[src/rtl/as_event_logger_if.sv]
// rtl/as_event_logger_if.sv - record drain handshake between as_event_logger and its consumer
interface as_event_logger_if #(
    parameter int W = 19
);
    logic         rd_valid;
    logic         rd_ready;
    logic [W-1:0] rd_data;

    modport master (output rd_valid, output rd_data, input rd_ready);
    modport slave  (input rd_valid, input rd_data, output rd_ready);
endinterface

[src/rtl/as_event_logger.sv]
// rtl/as_event_logger.sv - timestamps level changes on {m,p,b,a} into a show-ahead record FIFO (TS_SAT_EN: saturating timestamp)
module as_event_logger #(
    parameter int TS_W  = 16,
    parameter int DEPTH = 8
) (
    input  logic                       clk,
    input  logic                       rst_n,
    input  logic                       clr,
    input  logic [3:0]                 ev_in,
    as_event_logger_if.master          rd,
    output logic [$clog2(DEPTH+1)-1:0] count,
    output logic                       full,
    output logic                       drop
);
    localparam int REC_W = TS_W + 3;
    localparam int PTR_W = $clog2(DEPTH);
    localparam int CNT_W = $clog2(DEPTH + 1);

    // Event detection and per-channel pending slots
    logic [TS_W-1:0]  ts;
    logic [3:0]       ev_q;
    logic [3:0]       chg;
    logic [3:0]       pending;
    logic [3:0]       lvl_p;
    logic [TS_W-1:0]  ts_p [4];

    // Drain selection
    logic [1:0]       sel;
    logic [3:0]       drain;
    logic [REC_W-1:0] rec_in;

    // FIFO storage
    logic [REC_W-1:0] mem [DEPTH];
    logic [PTR_W-1:0] wr_ptr;
    logic [PTR_W-1:0] rd_ptr;
    logic [CNT_W-1:0] cnt;
    logic             empty;
    logic             push;
    logic             pop;

    assign chg   = ev_in ^ ev_q;
    assign empty = (cnt == '0);
    assign full  = (cnt == CNT_W'(DEPTH));
    assign count = cnt;

    assign pop   = !empty && rd.rd_ready;
    // A full FIFO still accepts a record when the head leaves in the same cycle.
    assign push  = (|pending) && (!full || pop);

    assign rd.rd_valid = !empty;
    assign rd.rd_data  = empty ? '0 : mem[rd_ptr];

    // Lowest-index pending channel is drained first
    always_comb begin
        sel = 2'd0;
        for (int i = 3; i >= 0; i--) begin
            if (pending[i]) sel = 2'(i);
        end
    end

    // One-hot of the channel whose slot is emptied into the FIFO this cycle
    always_comb begin
        drain  = push ? 4'(4'b0001 << sel) : 4'b0000;
        rec_in = {sel, lvl_p[sel], ts_p[sel]};
    end

    // Free-running timestamp; clr restarts it from zero
    always_ff @(posedge clk or negedge rst_n) begin
        if (!rst_n) begin
            ts <= '0;
        end else if (clr) begin
            ts <= '0;
`ifdef TS_SAT_EN
        end else if (ts != '1) begin
            ts <= ts + TS_W'(1);
`else
        end else begin
            ts <= ts + TS_W'(1);
`endif
        end
    end

    // Capture changes into pending slots; a capture on the slot being drained wins
    always_ff @(posedge clk or negedge rst_n) begin
        if (!rst_n) begin
            ev_q    <= '0;
            pending <= '0;
            lvl_p   <= '0;
            drop    <= 1'b0;
            for (int i = 0; i < 4; i++) ts_p[i] <= '0;
        end else if (clr) begin
            // Follow the lines so the clear itself is not seen as a change.
            ev_q    <= ev_in;
            pending <= '0;
            drop    <= 1'b0;
        end else begin
            ev_q <= ev_in;
            for (int i = 0; i < 4; i++) begin
                if (chg[i]) begin
                    pending[i] <= 1'b1;
                    lvl_p[i]   <= ev_in[i];
                    ts_p[i]    <= ts;
                    if (pending[i] && !drain[i]) drop <= 1'b1;
                end else if (drain[i]) begin
                    pending[i] <= 1'b0;
                end
            end
        end
    end

    // FIFO pointers and occupancy; pointers wrap naturally at DEPTH
    always_ff @(posedge clk or negedge rst_n) begin
        if (!rst_n) begin
            wr_ptr <= '0;
            rd_ptr <= '0;
            cnt    <= '0;
        end else if (clr) begin
            wr_ptr <= '0;
            rd_ptr <= '0;
            cnt    <= '0;
        end else begin
            if (push) wr_ptr <= wr_ptr + PTR_W'(1);
            if (pop)  rd_ptr <= rd_ptr + PTR_W'(1);
            case ({push, pop})
                2'b10:   cnt <= cnt + CNT_W'(1);
                2'b01:   cnt <= cnt - CNT_W'(1);
                default: cnt <= cnt;
            endcase
        end
    end

    // Record storage; contents are only visible while rd_valid is high
    always_ff @(posedge clk) begin
        if (push && !clr) mem[wr_ptr] <= rec_in;
    end
endmodule
[src/flat_wrapper.sv]
// flat-port wrapper written by rule: the top's interface ports become plain ports
module as_event_logger_flat 
#(
    parameter int TS_W  = 16,
    parameter int DEPTH = 8
)
  (clk, rst_n, clr, ev_in, count, full, drop, rd_rd_valid, rd_rd_data, rd_rd_ready);
  as_event_logger_if rd_i ();
  input  logic clk;
  input  logic rst_n;
  input  logic clr;
  input  logic [3:0] ev_in;
  output logic [$clog2(DEPTH+1)-1:0] count;
  output logic full;
  output logic drop;
  output wire logic [$bits(rd_i.rd_valid)-1:0] rd_rd_valid;
  output wire logic [$bits(rd_i.rd_data)-1:0] rd_rd_data;
  input wire logic [$bits(rd_i.rd_ready)-1:0] rd_rd_ready;
  assign rd_rd_valid = rd_i.rd_valid;
  assign rd_rd_data = rd_i.rd_data;
  assign rd_i.rd_ready = rd_rd_ready;
  as_event_logger #(.TS_W(TS_W), .DEPTH(DEPTH)) u_core (.clk(clk), .rst_n(rst_n), .clr(clr), .ev_in(ev_in), .rd(rd_i), .count(count), .full(full), .drop(drop));
endmodule
[config.mk]
export PLATFORM = ihp-sg13g2
export DESIGN_NAME = as_event_logger_flat
export DESIGN_NICKNAME = d
export VERILOG_FILES = /design/src/rtl/as_event_logger_if.sv /design/src/rtl/as_event_logger.sv /design/src/flat_wrapper.sv
export SDC_FILE = /design/constraint.sdc
export NUM_CORES = 1
export LEC_CHECK = 0
export ABC_AREA = 0
export ABC_CLOCK_PERIOD_IN_PS = 1400
export BUFFER_PORTS_ARGS = -buffer_cell sg13g2_buf_1
export CORE_UTILIZATION = 35
export CTS_CLUSTER_SIZE = 7
export DETAILED_ROUTE_END_ITERATION = 16
export GPL_TIMING_DRIVEN = 0
export HOLD_SLACK_MARGIN = 0.06
export PLACE_DENSITY = 0.5
export SYNTH_ARGS = -nofsm -noshare
export SYNTH_HDL_FRONTEND = slang
export SYNTH_SLANG_ARGS = --single-unit
[constraint.sdc]
create_clock -name clk -period 1.4 [get_ports clk]
set_input_delay 0.35 -clock clk [delete_from_list [all_inputs] [get_ports clk]]
set_output_delay 0.35 -clock clk [all_outputs]
set_load 0.02 [all_outputs]
-- Word level (Yosys, flattened, before mapping)
Memory sizes are Yosys's and may differ from the RTL's.
Index checks and enable logic that the tools add are counted.
- output and inout port bits: 26
- logic and storage cells: 99
- bits in latches: 0
- input bits: 8
- memories: 1
- bits in registers: 103
- ROM bits: 0
- RAM bits: 152
- memories (name ; depth ; bits a word ; rd ports ; clocked after Yosys merged registers in ; wr ports ; line ; source):
    u_core.mem ; 8 ; 19 ; 1 ; 0 ; 1 ; as_event_logger.sv:33 ; logic [REC_W-1:0] mem [DEPTH];
- div/mod/pow operators: 0
- $mul: 0
- add/subtract/negate cells: 5
- $lt $le $gt $ge: 2
- reduce and logical (&&, ||, !) cells: 28
- equality and inequality tests: 3
- shifts and indexed selects: 1
- bitwise gates (word level): 3
- multiplexer cells: 38
- operators with widths (kind ; number):
    $mux 16 ; 3
    $bmux 16 s2 ; 1
    $mux 1 ; 20
    $mux 19 ; 1
    $add 16x1->16 const B ; 1
    $reduce_bool 3->1 ; 5
    $mux 3 ; 4
    $mux 4 ; 3
    $mux 2 ; 4
    $pmux 4 s2 ; 1
    $reduce_and 2->1 ; 4
    $logic_and 1x1->1 ; 7
    $logic_not 1->1 ; 7
    $add 3x1->3 const B ; 2
    $add 4x1->4 const B ; 1
    $eq 4x4->1 const B ; 1
    $logic_not 4->1 ; 1
    $reduce_bool 2->1 ; 2
    $reduce_or 4->1 ; 1
    $shl 1x2->4 const A ; 1
    $sub 4x1->4 const B ; 1
    $xor 4x4->4 ; 1
    $ge 3x3->1 const B ; 1
    $lt 2x3->1 const B ; 1
    other kinds (6) ; 6

-- Logic depth before layout (Yosys ltp)
Gate-level depths: netlist of run 1.
- depth in word-level cells: 17
- depth in mapped cells: 10
- gate-level depth less buffers: 5

-- Worst setup path after synthesis of run 1
OpenSTA, ideal clock, no wires.
- kind: flip-flop to output port
- from: register u_core.rd_ptr[0]
- to: output rd_rd_data[0]
- setup slack: 0.111 ns
- required time: 1.050 ns
- arrival: 0.939 ns
- path buffers: 2
- cell stages (with the launch flop): 6
- cells stage by stage: dfrbpq_1 > buf_1 > buf_2 > mux4_1 > nand2_1 > a21oi_1
- longest elaborated chain between the ends: 2
- ends and longest elaborated chain (element ; line ; source):
    from (decl) ; as_event_logger.sv:35 ; logic [PTR_W-1:0] rd_ptr;
    from (signal assigned) ; as_event_logger.sv:123 ; if (pop) rd_ptr <= rd_ptr + PTR_W'(1);
    $mem_v2 8x19 ; n/a ;
    $mux 19 ; as_event_logger.sv:51 ; assign rd.rd_data = empty ? '0 : mem[rd_ptr];
    to (decl) ; flat_wrapper.sv:17 ; output wire logic [$bits(rd_i.rd_data)-1:0] rd_rd_data;
No other way between the ends.

-- Final worst setup path of run 1
- from: register u_core.rd_ptr[0]
- to: output rd_rd_data[7]
The elaborated chain is that of the path after synthesis.

==> results of run 1 <==
-- worst register-to-register path: cells and delay by family, from the launching register on --
| family | cells | stage delay (ns) |
|---|---|---|
| buffers and inverters | 9 | 0.70 |
| muxes | 1 | 0.15 |
| DFF | 1 | 0.19 |
| and+or+nand+nor | 4 | 0.34 |
-- per-stage QoR --
step / area [um^2] / setup TNS (ns) / power, mW / utilization / cells
floorplan: 23700 / 0 / 12.9 / - / 1210
global placement: 23900 / -187.61 / 13.6 / 0.378 / 1241
detailed placement: 24500 / -97.22 / 13.7 / 0.387 / 1321
CTS: 28400 / -5.37 / 21.7 / 0.448 / 1404
global route: 29900 / -23.48 / 22.5 / 0.471 / 1444
finish: 29900 / -10.33 / 21.9 / 0.471 / 1444
-- path summary, 6_finish.rpt --
kind,start,endpoint,slack [ns],cells after the start
worst max-delay path,u_core.rd_ptr[0],rd_rd_data[7],-0.27,6
worst min-delay path,ev_in[2],u_core.ev_q[2],0.16,1
worst max register to register,u_core.count[1],u_core.mem[4][11],-0.11,14
worst min register to register,u_core.mem[3][10],u_core.mem[3][10],0.28,2
max in group asynchronous,rst_n,u_core.ts_p[0],0.17,5
min in group asynchronous,rst_n,u_core.ts_p[60],0.46,2
-- power by group --
part | internal (mW) | switching [mW]
Sequential | 10.6 | 0.230
Clock | 4.61 | 2.31
Combinational | 2.55 | 1.56
-- synthesized netlist by cell type, types with 2 or more instances --
cell type	n	area, um^2
buf_2	26	236
inv_1	11	59.9
xor2_1	16	232
nor2_2	2	21.8
dfrbpq_1	255	12500
and2_1	8	72.6
buf_16	8	363
nor2_1	51	370
o21ai_1	129	1170
nand4_1	10	109
mux2_1	100	1810
xnor2_1	10	145
a22oi_1	35	380
a21oi_1	33	299
buf_1	30	218
nand3_1	11	99.8
nor3_1	2	18.1
nor2b_1	22	200
buf_8	24	566
a21o_1	5	63.5
nand2b_1	40	363
nand2_2	53	577
buf_4	29	421
nand2_1	97	704
and4_1	2	29.0
or2_1	3	27.2
mux4_1	38	1450
-- repair_timing --
action	in CTS	in global routing
setup endpoints to repair	178	175
hold endpoints to repair	0	0
resized for setup	239	109
setup buffers	40	63
pin swaps	19	31
-- flip-flops by register name (all words and copies together), names as in the netlist --
signal	count
u_core.count	4
u_core.drop	1
u_core.ev_q	4
u_core.lvl_p	4
u_core.mem	152
u_core.pending	4
u_core.rd_ptr	3
u_core.ts	16
u_core.ts_p	64
u_core.wr_ptr	3
-- final cells by class --
type | instances | area (um^2) | share of cell area
clock inverters | 1 | 10.9 | 0.000364
tie cells | 152 | 1100 | 0.0369
flip-flops and latches | 255 | 12500 | 0.419
multi-input cells | 675 | 8480 | 0.284
plain buffers | 105 | 2020 | 0.0676
inverters | 11 | 65.3 | 0.00219
repair buffers | 196 | 3660 | 0.122
clock buffers | 49 | 2030 | 0.0679
-- cell families after synthesis --
family                    count (synthesis)
and+or+nand+nor                         308
xor gates and xnor gates                 26
AOI/OAI and AO/OA                       203
DFF                                     255
buffers and inverters                   128
other                                     1
muxes                                   138
-- routing by layer --
metal   up-vias  share of wire  global-route usage
Metal5        -              0                   0
Metal4        0          0.028                   0
Metal3       98           0.41               0.107
Metal2     3767           0.56               0.185
Metal1     4519              -                   -
==> results by group, run 1 <==
Timing
  • Final Cycle Share: 1.19
  • Final Max Tran Viols: 0
  • Least-Margin Pin Slew: 0.434 ns
  • Final setup fails: about 130
  • RSZ-0062 raised after global routing: true
  • Fin worst setup slack: -0.271 ns
  • FMAX: roughly 0.60 GHz
  • Minimum hold slack: around 0.16 ns
  • Min Tclk post-route: between 1.5 and 2 ns
  • Max-slew headroom: 0.827
  • Max-fanout violation count: 0
  • Fin. Hold Viols: 0
  • Clock skew: 0.00716 ns

Placed design
  • Setup slack at placement: -0.773 ns
  • IO Port Bufs: 31
  • RePlAce Congestion: approximately 0.45
  • DP HPWL: 35500 um

Pwr
  • Maximum vdd drop: 30.9 mV
  • P_leak: around 2400 nW
  • Pwr dens: about 730 nW/um^2

Cells and area
  • Filler cell count: between 3000 and 4000
  • Share of cells above drive strength 1: 0.248
  • Most common cell after layout, fill and taps aside: dfrbpq_1
  • Synthesis-to-finish area growth: 32.0%
  • Nets@finish: between 1000 and 1500
  • Most frequent cells in the layout: dfrbpq_1, tiehi, o21ai_1
  • Number of diodes: 0

GRT
  • Number of global-route vias before repair: a little over 9000
  • Gr usage total: 0.0711
  • Initial antenna violation count: 0
  • First-pass GRT wire length: slightly below 70000 um
  • Total grt overflow: 0
  • Largest net degree at the start of global routing: 9

Worst hold path
  • Hold Crit Class: primary input to flip-flop

Synthesis
  • Main synth FF type: dfrbpq_1
  • Xor/xnor share of the synthesized area: 0.0167
  • #FFs+latches synth: around 260
  • Post-Synthesis Cell Area: between 20000 and 25000 um^2
  • Mapped Cells: between 1000 and 1500
  • Avg Inst Size Synth: approximately 21 um^2
  • Synth warn: 1
  • Unique cell type count in the Yosys netlist: 36
  • Register area share after synthesis: 0.552
  • Main combinational cell family by area after synthesis: multiplexers
  • Simple-gate share of the synthesized area: 0.119
  • Compound-Gate Fraction of Synth Area: 0.0852
  • Mux share of post-synthesis cell area: 0.144

Flow run
  • Max_cap viols: 0

Floorplan
  • Core Area: 63300 um^2
  • N_taps: 0
  • Die Y: 289 um
  • Die W: 289 um
  • Rows: 66
  • IO Pins: 34
  • Die area: 83700 um^2
  • Initial core utilization: 0.357

Detailed routing
  • Avg Vias per Cell: about 5.8
  • DR vias: 8384
  • DR iter-0 viols: approximately 430
  • Metal2 wire length: between 20000 and 30000 um
  • DR WL/cell: approximately 32 um
  • Overall routed net length: 46200 um
  • DRT Pass-1 Iters: 4
  • DRC Markers: 0
  • Routed Metal3 length: 19100 um
  • Routed Antenna Nets: 0
  • Wire length on Metal4: around 1300 um

Worst setup path
  • Crit Path Max Fanout: 7
  • Crit path max-delay family: buffers and inverters
  • Worst path bufs/invs: 3
  • Critical path launch point type: flip-flop
  • Crit-path cells: buf_8 > buf_16 > mux4_1 > nand2b_1 > a21oi_2 > buf_8
  • Crit end category: output pin
  • Crit path max-delay cell type: dfrbpq_2
  • Crit path DAT: 1.32 ns
  • Critical Path Most Common Cell: buf_8
  • Crit path largest cell delay: approximately 0.25 ns
  • CP Class: flip-flop to output pin
  • Critical Path RT: 1.05 ns

Clocking
  • Clock sink count: 255
  • CTS max path bufs: 3
  • CTS tree: built
  • Clock-pin transition on the worst setup and hold timing paths: 0.03 ns
  • Clock Latency Late Sink: 0.31 ns
  • Total CTS buffers: 46
  • # hold bufs at CTS: 0
  • CTS H-Tree Depth: 3
  • Root Driver: buf_8

Run status
  • Status: finished, violations left
  • Failing checks: setup timing
(Power assumes the default switching activity.)
==> run 2: changes to the inputs <==
--- a/config.mk
+++ b/config.mk
@@ -9,11 +9,12 @@
 export ABC_CLOCK_PERIOD_IN_PS = 1400
 export BUFFER_PORTS_ARGS = -buffer_cell sg13g2_buf_1
 export CORE_UTILIZATION = 35
-export CTS_CLUSTER_SIZE = 7
 export DETAILED_ROUTE_END_ITERATION = 16
 export GPL_TIMING_DRIVEN = 0
 export HOLD_SLACK_MARGIN = 0.06
 export PLACE_DENSITY = 0.5
+export SKIP_CTS_REPAIR_TIMING = 1
+export SLEW_MARGIN = 20
 export SYNTH_ARGS = -nofsm -noshare
 export SYNTH_HDL_FRONTEND = slang
 export SYNTH_SLANG_ARGS = --single-unit
==> run 2 against run 1 <==
The flow still finishes with violations (setup timing). Cell count fell by 0.97%. Sequential share of layout area rose by 0.98 points. Global-route usage fell by 0.13 points. Routed wire length fell by 0.44%. Total power fell by 5.2%. Highest routed layer unchanged.
==> results by group, run 2 (synthesized netlist as in run 1, its figures left out) <==
Pwr
  • Pwr dens: 711 nW/um^2 (-3.0%)
  • Maximum vdd drop: 10.1 mV (-67%)
  • Pwr Total: 20.7 mW (-5.2%)
  • P_leak: 2380 nW (+0.92%)

Placed design
  • IO Port Bufs: 31 (unchanged)
  • Setup slack at placement: -0.773 ns (unchanged)
  • RePlAce Congestion: 0.453 (unchanged)
  • Placed cell area: 24500 um^2 (unchanged)
  • DP HPWL: 35500 um (unchanged)

Detailed routing
  • Routed Antenna Nets: 0 (unchanged)
  • DR WL/cell: 32.1 um (+0.53%)
  • DRT Pass-1 Iters: 4 (unchanged)
  • DRC Markers: 0 (unchanged)
  • DR iter-0 viols: 349 (-18%)
  • DR vias: 8352 (-0.38%)
  • Avg Vias per Cell: 5.84 (+0.59%)
  • Overall routed net length: 46000 um (-0.44%)

Timing
  • Final Max Tran Viols: 0 (unchanged)
  • Final setup fails: 19 (-85%)
  • Fin worst setup slack: -0.256 ns (+0.0152 ns)
  • Final Cycle Share: 1.18 (-0.0108)
  • Min Tclk post-route: 1.66 ns (-0.0152 ns)
  • Fin. Hold Viols: 0 (unchanged)
  • FMAX: 0.604 GHz (+0.92%)
  • Max-fanout violation count: 0 (unchanged)
  • Clock skew: 0.00980 ns (+0.00264 ns)
  • RSZ-0062 raised after global routing: true
  • Post-route setup TNS: -4.16 ns (+6.17 ns)
  • Max-slew headroom: 0.841 (+0.0146)
  • Least-Margin Pin Slew: 0.398 ns (-0.0365 ns)

Clocking
  • Clock sink count: 255 (unchanged)
  • Total CTS buffers: 41 (-11%)
  • Root Driver: buf_8
  • CTS tree: built
  • Clock-pin transition on the worst setup and hold timing paths: 0.02 ns (about the same)
  • Clock Latency Late Sink: 0.30 ns (about the same)
  • CTS H-Tree Depth: 3 (unchanged)
  • CTS max path bufs: 3 (unchanged)

Worst setup path
  • Crit path DAT: 1.31 ns (about the same)
  • Crit path largest cell delay: 0.25 ns (about the same)
  • Crit path max-delay cell type: dfrbpq_2
  • CP Class: flip-flop to output pin
  • Critical Path Most Common Cell: buf_8
  • Critical path launch point type: flip-flop
  • FF-to-FF End: u_core.mem[5][5]
  • Critical Path RT: 1.05 ns (about the same)
  • Crit end category: output pin
  • Crit-path cells: buf_8 > buf_16 > buf_1 > mux4_1 > nand2b_1 > a21oi_2 > buf_8
  • FF-to-FF path depth: 14 (unchanged)
  • R2R Setup Slk: 0.02 ns (+0.13 ns)
  • R2R Path Start: u_core.count[2]
  • Worst setup path start: u_core.rd_ptr[0]
  • CP endpoint: rd_rd_data[4]
  • Crit Path Max Fanout: 8 (+1)

Run status
  • Status: finished, violations left
  • Failing checks: setup timing

Floorplan
  • Die Y: 289 um (unchanged)
  • IO Pins: 34 (unchanged)
  • N_taps: 0 (unchanged)
  • Core Area: 63300 um^2 (unchanged)
  • Initial core utilization: 0.357 (unchanged)
  • Rows: 66 (unchanged)
  • Die W: 289 um (unchanged)
  • Die area: 83700 um^2 (unchanged)

Cells and area
  • Nets@finish: 1439 (-0.76%)
  • Design area: 29200 um^2 (-2.3%)
  • Synthesis-to-finish area growth: 29.0%
  • Share of cells above drive strength 1: 0.240 (-0.00806)
  • Core Util, Final: 0.461 (-0.0108)
  • Number of diodes: 0 (unchanged)
  • Most common cell after layout, fill and taps aside: dfrbpq_1
  • Biggest regs: u_core.mem (152), u_core.ts_p (64), u_core.ts (16)
  • Most frequent cells in the layout: dfrbpq_1, tiehi, o21ai_1
  • Most flop-heavy register: u_core.mem
  • Max reg flops: 152 (unchanged)

GRT
  • Metal2 Resource Use GR: 0.181 (-0.00409)
  • Total grt overflow: 0 (unchanged)
  • Grt Metal4 use: 0.000818 (+0.000818)
  • Grt peak-use layer: Metal2
  • Initial antenna violation count: 0 (unchanged)
  • Number of global-route vias before repair: 8831 (-2.4%)
  • Gr usage total: 0.0699 (-0.00125)
  • First-pass GRT wire length: 65800 um (-2.3%)
  • Largest net degree at the start of global routing: 9 (unchanged)
  • Metal3 Usage GRT: 0.106 (-0.00189)

Flow run
  • Max_cap viols: 0 (unchanged)

Worst hold path
  • Hold Crit Class: primary input to flip-flop
run 2: changes by cell type in the layout (fill, tap and decap cells not counted), sizes merged:
cell  change
buf      -14
run 2: where the power goes:
part	switching, mW	internal (mW)	total (mW)
sequential	0.221	10.6	10.8
combinational	1.53	2.41	3.94
clock	2.16	3.79	5.96
run 2: worst min-delay path by stage:
stage	from	to	cells after the start
4_1_cts	ev_in[2]	u_core.ev_q[2]	1
3_5_place_dp	u_core.mem[1][14]	u_core.mem[1][14]	2
2_1_floorplan	u_core.mem[1][0]	u_core.mem[1][0]	2
3_3_place_gp	u_core.mem[6][4]	u_core.mem[6][4]	2
6_report	ev_in[0]	u_core.ev_q[0]	1
5_1_grt	ev_in[0]	u_core.ev_q[0]	1
run 2: cell type report:
type                       instances  area (um^2)
multi-input combinational        675         8510
tie                              152         1100
inverter                          11         61.7
fill                            3590        34200
timing repair buffer             187         3270
clock buffer                      41         1660
clock inverter                     1         5.44
sequential                       255        12500
buffer                           108         2060
run 2: worst max-delay path, delay by kind of cell (launching register included):
family / cells / cell delay, ns
muxes: 1 / 0.24
and+or+nand+nor: 1 / 0.06
buffers and inverters: 4 / 0.38
AOI/OAI and AO/OA: 1 / 0.07
DFF: 1 / 0.25
run 2: per-stage QoR:
stage | cells | hold WS [ns]
global route | 1430 | 0.132
finish | 1430 | 0.178
CTS | 1363 | 0.138
global placement | 1241 | 0.271
floorplan | 1210 | 0.262
detailed placement | 1321 | 0.275
run 2: routing by layer:
metal	routed length [um]	up-vias
Metal4	1130	0
Metal5	0	-
Metal1	-	4493
Metal2	26000	3799
Metal3	18800	60
